`src/rtl/jk_bank_pkg.sv`:
```
`default_nettype none
// +--------------------------------------------------------------------+
// | jk_bank_pkg : op codes, FSM encoding and defaults for jk_bank_ctrl  |
// | rev 1.0                                                            |
// +--------------------------------------------------------------------+
package jk_bank_pkg;

    localparam int JK_DEFAULT_WIDTH = 4;

    localparam logic [2:0] OP_HOLD   = 3'd0;
    localparam logic [2:0] OP_CLEAR  = 3'd1;
    localparam logic [2:0] OP_SET    = 3'd2;
    localparam logic [2:0] OP_LOAD   = 3'd3;
    localparam logic [2:0] OP_TOGGLE = 3'd4;
    localparam logic [2:0] OP_COUNT  = 3'd5;

    typedef enum logic [1:0] {
        S_IDLE  = 2'd0,
        S_APPLY = 2'd1,
        S_COUNT = 2'd2,
        S_DONE  = 2'd3
    } state_e;

    function automatic logic op_is_illegal(input logic [2:0] o);
        return (o >= 3'd6);
    endfunction

endpackage
`default_nettype wire

```
`src/rtl/jk_bank_ctrl_cell.sv`:
```
`default_nettype none
// +--------------------------------------------------------------------+
// | jk_cell : single JK flip-flop (00 hold, 01 clear, 10 set, 11 tgl)  |
// | rev 1.0                                                            |
// +--------------------------------------------------------------------+
module jk_cell (
    input  logic clk,
    input  logic rst,
    input  logic j,
    input  logic k,
    output logic q,
    output logic qn
);

    logic q_q;

    always_ff @(posedge clk) begin
        if (rst) begin
            q_q <= 1'b0;
        end else begin
            case ({j, k})
                2'b01:   q_q <= 1'b0;
                2'b10:   q_q <= 1'b1;
                2'b11:   q_q <= ~q_q;
                default: q_q <= q_q;
            endcase
        end
    end

    assign q  = q_q;
    assign qn = ~q_q;

endmodule
`default_nettype wire

```
`src/rtl/jk_bank_ctrl.sv`:
```
`default_nettype none
// +--------------------------------------------------------------------+
// | jk_bank_ctrl : command FSM driving a bank of JK cells (apply/count) |
// | rev 1.0                                                            |
// +--------------------------------------------------------------------+
module jk_bank_ctrl
    import jk_bank_pkg::*;
#(
    parameter int WIDTH = JK_DEFAULT_WIDTH
) (
    input  logic             clk,
    input  logic             rst,
    input  logic             req_valid,
    output logic             req_ready,
    input  logic [2:0]       op,
    input  logic [WIDTH-1:0] data,
    output logic [WIDTH-1:0] q,
    output logic [WIDTH-1:0] qn,
    output logic             busy,
    output logic             done,
    output logic             err
);

    state_e           state_q, state_d;
    logic [2:0]       op_q, op_d;
    logic [WIDTH-1:0] data_q, data_d;
    logic [WIDTH-1:0] step_q, step_d;
    logic [WIDTH-1:0] w_j, w_k, w_carry;
    logic             w_accept;

    assign req_ready = (state_q == S_IDLE);
    assign w_accept  = req_valid & req_ready;
    assign busy      = (state_q != S_IDLE);
    assign done      = (state_q == S_DONE);
    assign err       = done & op_is_illegal(op_q);

    always_ff @(posedge clk) begin
        if (rst) begin
            state_q <= S_IDLE;
            op_q    <= '0;
            data_q  <= '0;
            step_q  <= '0;
        end else begin
            state_q <= state_d;
            op_q    <= op_d;
            data_q  <= data_d;
            step_q  <= step_d;
        end
    end

    always_comb begin
        state_d = state_q;
        op_d    = op_q;
        data_d  = data_q;
        step_d  = step_q;
        case (state_q)
            S_IDLE: begin
                if (w_accept) begin
                    op_d   = op;
                    data_d = data;
                    if (op == OP_COUNT) begin
                        step_d  = data;
                        state_d = (data != '0) ? S_COUNT : S_DONE;
                    end else begin
                        state_d = S_APPLY;
                    end
                end
            end
            S_APPLY: state_d = S_DONE;
            S_COUNT: begin
                // Leave on the edge that executes the last increment.
                step_d = step_q - WIDTH'(1);
                if (step_q == WIDTH'(1)) begin
                    state_d = S_DONE;
                end
            end
            default: state_d = S_IDLE;
        endcase
    end

    // carry[i] = AND of all lower q bits; bit 0 always toggles.
    always_comb begin
        w_carry = '0;
        for (int i = 0; i < WIDTH; i++) begin
            w_carry[i] = &(q | ~((WIDTH'(1) << i) - WIDTH'(1)));
        end
    end

    always_comb begin
        w_j = '0;
        w_k = '0;
        if (state_q == S_APPLY) begin
            case (op_q)
                OP_CLEAR:  w_k = '1;
                OP_SET:    w_j = '1;
                OP_LOAD: begin
                    w_j = data_q;
                    w_k = ~data_q;
                end
                OP_TOGGLE: begin
                    w_j = data_q;
                    w_k = data_q;
                end
                default: begin
                    w_j = '0;
                    w_k = '0;
                end
            endcase
        end else if (state_q == S_COUNT) begin
            w_j = w_carry;
            w_k = w_carry;
        end
    end

    for (genvar g = 0; g < WIDTH; g++) begin : g_cell
        jk_cell u_cell (
            .clk (clk),
            .rst (rst),
            .j   (w_j[g]),
            .k   (w_k[g]),
            .q   (q[g]),
            .qn  (qn[g])
        );
    end

endmodule
`default_nettype wire

```
`config.mk`:
```
export PLATFORM = asap7
export DESIGN_NAME = jk_bank_ctrl
export DESIGN_NICKNAME = d
export VERILOG_FILES = /design/src/rtl/jk_bank_pkg.sv /design/src/rtl/jk_bank_ctrl_cell.sv /design/src/rtl/jk_bank_ctrl.sv
export SDC_FILE = /design/constraint.sdc
export NUM_CORES = 1
export LEC_CHECK = 0
export BUFFER_PORTS_ARGS = -buffer_cell BUFx2_ASAP7_75t_R
export CORE_MARGIN = 0.75
export CORE_UTILIZATION = 56
export CORNER = BC
export DETAILED_ROUTE_END_ITERATION = 16
export PLACE_DENSITY = 0.81
export REMOVE_ABC_BUFFERS = 1
export SLEW_MARGIN = 20
export SYNTH_ARGS = -nofsm -noshare
export SYNTH_HDL_FRONTEND = slang
export SYNTH_SLANG_ARGS = --single-unit
```
`constraint.sdc`:
```
# times in ps, capacitances in fF
create_clock -name clk -period 159 [get_ports clk]
set_input_delay 7.95 -clock clk [delete_from_list [all_inputs] [get_ports clk]]
set_output_delay 7.95 -clock clk [all_outputs]
set_load 2 [all_outputs]
```
; ---- Yosys cells after proc, flatten, opt, wreduce, memory -nomap -nowiden
; Index checks and enable logic that the tools add are counted.
[classes]
n_mux = 17
n_shift = 0
n_div = 0
mul = 0
n_lt_le_gt_ge = 1
n_addsub = 1
reduce_logical = 14
n_bitwise = 7
eq_ne = 24
[ops]
columns = op, count
row1 = == test 2 bit (second input constant), 10
row2 = two-way mux 4 bit, 5
row3 = case mux 4 bit (2 select lines), 2
row4 = case mux 1 bit (3 select lines), 4
row5 = case mux 4 bit (3 select lines), 1
row6 = nonzero test 3 bit, 4
row7 = == test 2 x 1 -> 1 bit (second input constant), 5
row8 = == test 3 x 2 -> 1 bit (second input constant), 2
row9 = == test 3 bit (second input constant), 2
row10 = two-way mux 2 bit, 3
row11 = case mux 2 bit (3 select lines), 1
row12 = AND reduction 2 bit, 3
row13 = AND reduction 3 bit, 2
row14 = == test 4 x 1 -> 1 bit (second input constant), 1
row15 = != test 2 x 1 -> 1 bit (second input constant), 2
row16 = NOT 1 bit, 4
row17 = NOT 4 bit, 1
row18 = nonzero test 2 bit, 2
row19 = nonzero test 4 bit, 1
row20 = subtractor 4 x 1 -> 4 bit (second input constant), 1
row21 = == test 3 x 1 -> 1 bit (second input constant), 1
row22 = greater-or-equal comparator 3 bit (second input constant), 1
row23 = bitwise AND 1 bit, 2
row24 = zero test 2 bit, 1
row25 = other kinds (3), 3
[word_totals]
ramBits = 0
latch_bits = 0
wordCells = 72
mem_bits_ro = 0
memories = 0
regBits = 17

; ---- Depth between registers and ports, before layout
; Gate-level depths: netlist of run 1.
[depth]
depth_word = 6
ltp_mapped = 7
depth_no_buf = 5

; ---- Cells and area by module
; From an unflattened synthesis of run 1, not the netlist that was laid out.
[hier_totals]
cells_unflattened = 135
hier_area_um2 = 16.315
[modules_own_cells]
columns = module, cells_each, n_inst, area_per_inst_um2, seq_area_each_um2
row1 = jk_bank_ctrl, 115, 1, 13.807, 3.791
row2 = jk_cell, 5, 4, 0.627, 0.292

; ---- Least setup slack after synthesis of run 1
; Ideal clock, no wire load.
[synth_timing]
kind = flip-flop to flip-flop
start = register state_q[1]
end = register state_q[0]
path_buffers = 1
path_slack_ps = 4.5
t_required_ps = 143.8
setup_ps = 15.2
arrival_time_ps = 139.3
stages_incl_launch_ff = 7
cell_sequence = DFFHQNx1 > NAND2x2 > INVx4 > BUFx12f > AO21x1 > NAND2x1 > OA211x2
[synth_between]
elab_chain_len = 4
[synth_lines]
columns = element, line
row1 = start: declaration, jk_bank_ctrl.sv:24  ; state_e state_q, state_d;
row2 = start signal: assignment, jk_bank_ctrl.sv:44  ; state_q <= state_d;
row3 = zero test 2 bit *, jk_bank_ctrl.sv:31  ; assign req_ready = (state_q == S_IDLE);
row4 = net req_ready, jk_bank_ctrl.sv:14  ; output logic req_ready,
row5 = bitwise AND 1 bit, jk_bank_ctrl.sv:32  ; assign w_accept = req_valid & req_ready;
row6 = != test 2 x 1 -> 1 bit (no source line), -
row7 = AND reduction 2 bit (no source line), -
; The timed path passes the listed nets; every way through them passes the cells marked *.
; A chain may end at the register's enable or synchronous reset.

; ---- Worst setup path after layout of run 1
[layout_timing]
start = register state_q[1]
end = output port err
[layout_between]
elab_chain_len = 2
[layout_lines]
columns = element, line
row1 = == test 2 bit, jk_bank_ctrl.sv:34  ; assign done = (state_q == S_DONE);
row2 = bitwise AND 1 bit, jk_bank_ctrl.sv:35  ; assign err = done & op_is_illegal(op_q);
row3 = end: declaration, jk_bank_ctrl.sv:21  ; output logic err
; Every way passes these cells.

==> results.json, run 1 <==
{
  "endpoint_kind": "primary output",
  "htree_levels": 1,
  "drv_slew": 0,
  "synth_seq_area_share_pct": 28.45,
  "fmax_mhz": 6336,
  "vias_per_cell": 6.559,
  "path_clk_slew_ps": 23,
  "fin_skew_ps": 2.292,
  "multi_input_area_um2": 10.31,
  "hold_path.class": "input pin to flip-flop",
  "tightestPinTransition_ps": 69.68,
  "power_frac_seq_pct": 36.4,
  "top_usage_layer": "M2",
  "synth_area_um2": 17.42,
  "hold_viol_final": 0,
  "die-area_um2": 50.08,
  "powerDensity_nw_per_um2": 29200,
  "initial_core_util_pct": 58.01,
  "area_growth_pct": 24.44,
  "drtAntennaViolNets": 0,
  "setup-violations-final": 0,
  "final-seq-area_um2": 4.986,
  "clock_path_buffers": 2,
  "peakVddDrop_mv": 15.59,
  "hold_depth": 3,
  "wl_per_cell_um": 1.537,
  "crit_chain": "BUFx6f, OR4x1, INVx1, BUFx3",
  "crit_cells": 4,
  "drtIter0Drc": 32,
  "place_ws_ps": 1.553,
  "die_h_um": 7.077,
  "final_common_cell": "BUFx2",
  "clkPwrFrac_pct": 13.7,
  "placed_area_um2": 19.71,
  "dieWidth_um": 7.077,
  "drive_gt1_share_pct": 52.41,
  "setup_ws_ps": 1.181,
  "cp.arrival_ps": 150,
  "io_buffers": 21,
  "worstSkewPairLatency_ps": 33,
  "fin_nets": 198,
  "use_m4_pct": 2.521,
  "row_count": 20,
  "cp_top_family": "flip-flops",
  "yosysUniqueCellTypes": 28,
  "yosys_warnings": 1,
  "grtUsagem2_pct": 20.38,
  "cts_root_buffer": "BUFx2",
  "critPathMaxStageDelay_ps": 54,
  "max_slew_margin_pct": 78.23,
  "cpMaxStageDelayCell": "DFFHQNx2",
  "critPathKind": "flip-flop to primary output",
  "switchingPower_uw": 228.1,
  "whs_ps": 5.536,
  "leakagePower_uw": 0.01473,
  "avgSynthCellArea_um2": 0.1169,
  "netlist_instances": 149,
  "rr_worst_depth": 5,
  "antenna_cells": 0,
  "postLayoutCellArea_um2": 21.68,
  "gp_congestion": 0.5119,
  "numCtsBuffers": 3,
  "post-route-period-util_pct": 99.26,
  "intPower_uw": 405.1,
  "swShare_pct": 36.02,
  "required_ps": 151,
  "ys_ff_latch": 17,
  "layout_common_cells": "BUFx2, BUFx3, OA211x2",
  "grt_usage_pct": 8.510,
  "nFillCells": 148,
  "status": "completed",
  "clock-sinks": 17,
  "rsz0062_at_grt": "true",
  "cp-start-kind": "flip-flop",
  "path_buf_inv": 3,
  "num_io_pins": 22,
  "drt_pass1_iterations": 2,
  "core_um2": 30.03,
  "dp_hpwl_um": 264,
  "gr-total-overflow": 0,
  "p_comb_share_pct": 49.9,
  "grt_use_m3_pct": 16.51,
  "vias": 1489,
  "period_needed_ps": 157.8,
  "wirelength_um": 349,
  "max-cap-violations": 0,
  "cts_tree": "built",
  "grt_first_pass_wirelength_um": 556,
  "grt_pass1_vias": 1312,
  "grt_max_degree": 15,
  "total_power_uw": 633.1,
  "path_max_fanout": 4,
  "route.detailed.drc": 0
}
==> power by group through the flow <==
stage | logic [µW] | registers, µW | clock network (µW)
floorplan | 194 | 249 | 0
global placement | 278 | 238 | 0
detailed placement | 281 | 239 | 0
CTS | 293 | 233 | 86.3
global route | 328 | 233 | 91.5
finish | 316 | 231 | 86.6
==> final timing paths <==
kind,slack [ps],to,start
min,6,op_q[1],op[1]
max reg2reg,4,g_cell[1].u_cell.q,state_q[0]
max,1,err,state_q[1]
min reg2reg,47,step_q[2],step_q[2]
==> metrics by stage <==
step | instances | setup TNS [ps] | utilization [%]
after detailed placement | 206 | 0 | 65.63
after CTS | 221 | -1.391 | 69.71
after global routing | 227 | -3.563 | 72.18
final | 227 | 0 | 72.18
after floorplan | 133 | -232.0 | -
after global placement | 206 | 0 | 65.63
==> layer usage <==
layer  vias to the layer above  wire length [µm]
M7                           -                 0
M6                           0                 0
M5                           0                 6
M4                          13                35
M3                          94               170
M2                         781               135
M1                         601                 -
==> state kept, by name, indices dropped and copies added (netlist names) <==
signal           cells
g_cell.u_cell.q      4
op_q                 3
step_q               4
state_q              2
data_q               4
==> cell type report <==
| type | instances | share of cell area, % |
|---|---|---|
| multi-input combinational | 98 | 47.55 |
| clock buffer | 4 | 1.345 |
| tap | 40 | 5.380 |
| timing repair buffer | 50 | 18.70 |
| sequential | 17 | 23.00 |
| inverter | 18 | 4.035 |
==> worst reg2reg max path: cells and delay by family (launching register included) <==
family / cells / stage delay (ps)
flip-flops: 1 / 53
AND/OR/NAND/NOR: 2 / 48
buffers and inverters: 2 / 28
AO/OA/AOI/OAI: 1 / 26
==> cell families after synthesis <==
family,count (synthesis),share of synthesized area [%]
AOI/OAI and AO/OA,50,32.13
and+or+nand+nor,46,24.18
buffers and inverters,34,13.39
DFF,17,28.45
xor gates and xnor gates,2,1.841
==> timing repair <==
action | 4_1_cts | 5_1_grt
hold endpoints to repair | 8 | 0
setup buffers | 2 | 6
pin swaps | 0 | 1
hold buffers | 9 | 0
endpoints found under the setup margin | 2 | 4
resized for setup | 4 | 3
==> synth_stat cells (all sizes together) <==
master,instances,share of area (%)
AND2,8,4.0
AND3,10,5.0
AND4,2,1.2
AND5,1,0.67
AO21,9,4.5
AO221,3,2.5
AO32,3,2.0
AOI21,3,2.0
BUF,16,8.4
DFFHQN,17,28
INV,18,5.0
NAND2,8,4.4
NOR2,7,3.5
OA21,6,3.5
OA211,19,13
OAI21,6,4.0
OAI22,1,0.84
OR2,1,0.50
OR3,4,2.0
OR4,5,2.9
XNOR2,1,0.92
XOR2,1,0.92
Note: power is estimated with default switching activity, not from simulation.
==> run 2: changes to the inputs <==
--- a/config.mk
+++ b/config.mk
@@ -10,7 +10,7 @@
 export CORE_UTILIZATION = 56
 export CORNER = BC
 export DETAILED_ROUTE_END_ITERATION = 16
-export PLACE_DENSITY = 0.81
+export PLACE_DENSITY_LB_ADDON = 0.1
 export REMOVE_ABC_BUFFERS = 1
 export SLEW_MARGIN = 20
 export SYNTH_ARGS = -nofsm -noshare
==> run 2 against run 1 <==
Compared with the run above: via count down 1.2%; utilization increased by 0.097 points; routed wire length increased by 2.0%; non-clock buffer count is 1 lower; clock power increased by 43%; clock-buffer cell count is the same; flip-flop and latch count did not move; global-route usage grew 0.33 points; design area is 0.13% higher; final cell count down 0.44%; die area did not move; register-to-register slack about the same; critical path type is now flip-flop to flip-flop; largest cell class unchanged; highest routed layer unchanged.
==> results.json, run 2 (synthesis results as in run 1) <==
{
  "status": "completed",
  "leakagePower_uw": 0.01493,
  "fin_nets": 197,
  "path_clk_slew_ps": 25,
  "layout_common_cells": "BUFx2, OA211x2, BUFx3",
  "dp_hpwl_um": 279.5,
  "vias": 1471,
  "cpMaxStageDelayCell": "DFFHQNx1",
  "cts_root_buffer": "BUFx2",
  "max_slew_margin_pct": 77.98,
  "drt_pass1_iterations": 3,
  "place_ws_ps": 1.254,
  "critPathKind": "flip-flop to flip-flop",
  "setup_ws_ps": 2.923,
  "final_common_cell": "BUFx2",
  "route.detailed.drc": 0,
  "crit_chain": "BUFx3, BUFx3, NAND2x1, OA211x2, OR4x1, OA211x2",
  "postLayoutCellArea_um2": 21.71,
  "numCtsBuffers": 3,
  "period_needed_ps": 156.1,
  "grt_usage_pct": 8.840,
  "path_max_fanout": 3,
  "cp_top_family": "compound AO/OA/AOI/OAI gates",
  "hold_end": "op_q[0]",
  "hold_path.class": "input pin to flip-flop",
  "grt_pass1_vias": 1318,
  "dieWidth_um": 7.077,
  "wl_per_cell_um": 1.575,
  "gp_congestion": 0.5507,
  "clock-sinks": 17,
  "hold_viol_final": 0,
  "drtIter0Drc": 11,
  "worstSkewPairLatency_ps": 34,
  "ff2ff_setup_slack_ps": 3,
  "fin_skew_ps": 2.792,
  "area_growth_pct": 24.60,
  "m4WireLength_um": 32,
  "die_h_um": 7.077,
  "gr-total-overflow": 0,
  "wl_m2_um": 141,
  "path_buf_inv": 2,
  "rr_endpoint": "g_cell[0].u_cell.q",
  "powerDensity_nw_per_um2": 30990,
  "vias_per_cell": 6.509,
  "dp_cells": 206,
  "crit_start": "op_q[1]",
  "cp.arrival_ps": 189,
  "tightestPinTransition_ps": 70.46,
  "die-area_um2": 50.08,
  "setup-violations-final": 0,
  "required_ps": 192,
  "grt_max_degree": 15,
  "post-route-period-util_pct": 98.16,
  "rsz0062_at_grt": "true",
  "min-delay-start": "op[0]",
  "instances_no_fill": 226,
  "htree_levels": 1,
  "cp-start-kind": "flip-flop",
  "clock_path_buffers": 2,
  "drive_gt1_share_pct": 51.61,
  "fmax_mhz": 6407,
  "max-cap-violations": 0,
  "row_count": 20,
  "wirelength_um": 356,
  "grt_first_pass_wirelength_um": 571,
  "hold_depth": 3,
  "peakVddDrop_mv": 20.70,
  "initial_core_util_pct": 58.01,
  "io_buffers": 21,
  "rr_worst_depth": 6,
  "cts_tree": "built",
  "m3WireLength_um": 178,
  "drv_slew": 0,
  "num_io_pins": 22,
  "r2r_start": "op_q[1]",
  "core_um2": 30.03,
  "antenna_cells": 0,
  "placed_area_um2": 19.83,
  "critPathMaxStageDelay_ps": 46,
  "endpoint_kind": "flip-flop",
  "drtAntennaViolNets": 0
}
-- run 2: cell count changes in the layout (fill, tap and decap cells not counted), sizes merged --
| cell | before | now |
|---|---|---|
| BUF | 54 | 53 |
-- run 2: metrics by stage --
| step | setup TNS [ps] | util [%] | hold WS, ps | total power, µW |
|---|---|---|---|---|
| 3_3_place_gp | 0 | 66.02 | 26.06 | 519.2 |
| 3_5_place_dp | 0 | 66.02 | 26.92 | 523.1 |
| 2_1_floorplan | -232.0 | - | 3.511 | 442.9 |
| 6_report | 0 | 72.28 | 4.422 | 672.8 |
| 5_1_grt | -1.203 | 72.28 | 3.186 | 692.8 |
| 4_1_cts | 0 | 70.63 | 0.07789 | 655.8 |
-- run 2: area by class of cell --
class	count	area (µm²)
Inverter	18	0.8748
Timing Repair Buffer	49	4.097
Sequential cell	17	4.986
Tap cell	40	1.166
Fill cell	171	8.325
Multi-Input combinational cell	98	10.13
Clock buffer	4	0.4520
-- run 2: worst max-delay path by stage --
| stage | slack, ps | cells after the start | endpoint |
|---|---|---|---|
| 4_1_cts | 2 | 4 | err |
| 3_3_place_gp | 3 | 4 | g_cell[1].u_cell.q |
| 2_1_floorplan | -23 | 5 | data_q[0] |
| 3_5_place_dp | 1 | 4 | g_cell[1].u_cell.q |
| 6_report | 3 | 6 | g_cell[0].u_cell.q |
| 5_1_grt | -1 | 4 | err |
-- run 2: worst min-delay path: cells and delay by family --
family / cells / cell delay (ps)
buffers and inverters: 2 / 23
AO/OA/AOI/OAI: 1 / 21
-- run 2: timing repair --
| item | in CTS | in global routing |
|---|---|---|
| resized for setup | 2 | 3 |
| pin swaps | 0 | 1 |
| setup endpoints to repair | 1 | 2 |
| setup buffers | 3 | 4 |
| endpoints found under the hold margin | 8 | 1 |
| hold buffers | 8 | 1 |
-- run 2: metal layers --
| layer | part of all wire, % | vias to the layer above | GRT usage (%) |
|---|---|---|---|
| M6 | 0 | 0 | 0 |
| M1 | - | 599 | - |
| M4 | 9.0 | 8 | 3.109 |
| M5 | 1.1 | 0 | 1.913 |
| M7 | 0 | - | 0 |
| M2 | 40 | 788 | 19.39 |
| M3 | 50 | 76 | 18.43 |
-- run 2: power breakdown --
group          internal (µW)  switching, µW  total [µW]
clock network           67.9           56.2         124
registers                202           25.1         227
logic                    173            149         322
total                    443            230         673
==> run 3: changes to the inputs <==
--- a/config.mk
+++ b/config.mk
@@ -11,7 +11,6 @@
 export CORNER = BC
 export DETAILED_ROUTE_END_ITERATION = 16
 export PLACE_DENSITY_LB_ADDON = 0.1
-export REMOVE_ABC_BUFFERS = 1
 export SLEW_MARGIN = 20
 export SYNTH_ARGS = -nofsm -noshare
 export SYNTH_HDL_FRONTEND = slang
==> run 3 against run 2 <==
Compared with the run above: clock power about the same; final cell count shrank 2.7%; highest routed layer unchanged; clock-buffer cell count did not move.
==> results.json, run 3 (synthesis results as in run 1) <==
{
  "status": "completed",
  "hold_path.class": "input pin to flip-flop",
  "max-cap-violations": 0,
  "grt_first_pass_wirelength_um": 596,
  "htree_levels": 1,
  "cp.arrival_ps": 147,
  "grt_max_degree": 15,
  "period_needed_ps": 154.7,
  "grt_usage_pct": 9.091,
  "io_buffers": 21,
  "clock-sinks": 17,
  "drtIter0Drc": 61,
  "cp-start-kind": "flip-flop",
  "setup-violations-final": 0,
  "wl_m2_um": 132,
  "drt_pass1_iterations": 3,
  "endpoint_kind": "primary output",
  "path_clk_slew_ps": 22,
  "dp_hpwl_um": 270.2,
  "dieWidth_um": 7.077,
  "area_growth_pct": 20.84,
  "worstSkewPairLatency_ps": 34,
  "dp_cells": 206,
  "grt_pass1_vias": 1374,
  "final_common_cell": "BUFx2",
  "die_h_um": 7.077,
  "vias_per_cell": 6.727,
  "route.detailed.drc": 0,
  "required_ps": 151,
  "fin_nets": 191,
  "cts_tree": "built",
  "max_slew_margin_pct": 78.71,
  "crit_start": "state_q[1]",
  "row_count": 20,
  "rr_worst_depth": 5,
  "syn_nets": 159,
  "path_max_fanout": 5,
  "fmax_mhz": 6463,
  "instances_no_fill": 220,
  "tightestPinTransition_ps": 68.12,
  "m3WireLength_um": 174,
  "numCtsBuffers": 3,
  "setup_tns_ps": 0,
  "rr_endpoint": "g_cell[1].u_cell.q",
  "ff2ff_setup_slack_ps": 8,
  "num_io_pins": 22,
  "powerDensity_nw_per_um2": 31010,
  "post-route-period-util_pct": 97.31,
  "leakagePower_uw": 0.01411,
  "gr-total-overflow": 0,
  "drtAntennaViolNets": 0,
  "fin_skew_ps": 3.202,
  "wl_per_cell_um": 1.577,
  "cts_root_buffer": "BUFx2",
  "layout_common_cells": "BUFx2, OA211x2, DFFHQNx1",
  "wirelength_um": 347,
  "m4WireLength_um": 35,
  "drv_slew": 0,
  "rsz0062_at_grt": "false",
  "clock_path_buffers": 2,
  "peakVddDrop_mv": 15.36,
  "cp-endpoint": "err",
  "critPathKind": "flip-flop to primary output",
  "r2r_start": "state_q[1]",
  "drive_gt1_share_pct": 49.44,
  "antenna_cells": 0,
  "vias": 1480,
  "initial_core_util_pct": 58.01,
  "core_um2": 30.03,
  "die-area_um2": 50.08,
  "gp_congestion": 0.5017,
  "hold_viol_final": 0
}
-- run 3: cell type report --
type | instances | area, µm²
clock buffers | 4 | 0.4520
fillers | 178 | 8.981
inverters | 18 | 0.8748
multi-input cells | 98 | 10.13
flip-flops and latches | 17 | 4.972
well taps | 40 | 1.166
repair buffers | 43 | 3.455
-- run 3: worst min-delay path by stage --
stage	to	start	slack, ps	cells past startpoint
after global routing	step_q[1]	rst	0.7	3
after CTS	step_q[1]	rst	0.09	3
final	step_q[1]	rst	0.03	3
after floorplan	data_q[0]	data[0]	19	1
after detailed placement	step_q[1]	rst	26	2
after global placement	step_q[1]	rst	26	2
-- run 3: worst max-delay path, stage by stage (launching register included) --
cell and delay [ps]:
DFFHQNx2 47, BUFx3 19, OR4x1 26, INVx1 6, BUFx2 15
-- run 3: report_power, final --
| part | switching, µW | internal [µW] | leakage, µW |
|---|---|---|---|
| Sequential | 23.9 | 201 | 0.00280 |
| Combinational | 146 | 158 | 0.0109 |
| Clock | 56.0 | 67.9 | 0.000359 |
-- run 3: routing by layer --
metal	GRT usage [%]	vias to the layer above	share of wire, %
M3	18.82	90	50
M5	1.913	0	1.2
M4	2.689	9	10
M1	-	587	-
M6	0	0	0
M2	20.61	794	38
M7	0	-	0
-- run 3: timing repair --
action,4_1_cts,5_1_grt
hold buffers,8,0
resized for setup,1,0
endpoints found under the setup margin,1,0
setup buffers,2,0
endpoints found under the hold margin,8,0
-- run 3: through the flow --
stage                     worst slack, ps  hold slack, ps  utilization, %  area (µm²)  total power (µW)
after detailed placement            1.980           26.14           65.83       19.77             522.5
after floorplan                     4.469           19.03               -       17.42             481.2
after global routing               0.6045          0.7223           70.10       21.05             674.2
after CTS                           5.043         0.08775           70.10       21.05             652.3
after global placement              5.257           26.48           65.83       19.77             519.3
final                               4.283         0.02958           70.10       21.05             652.8
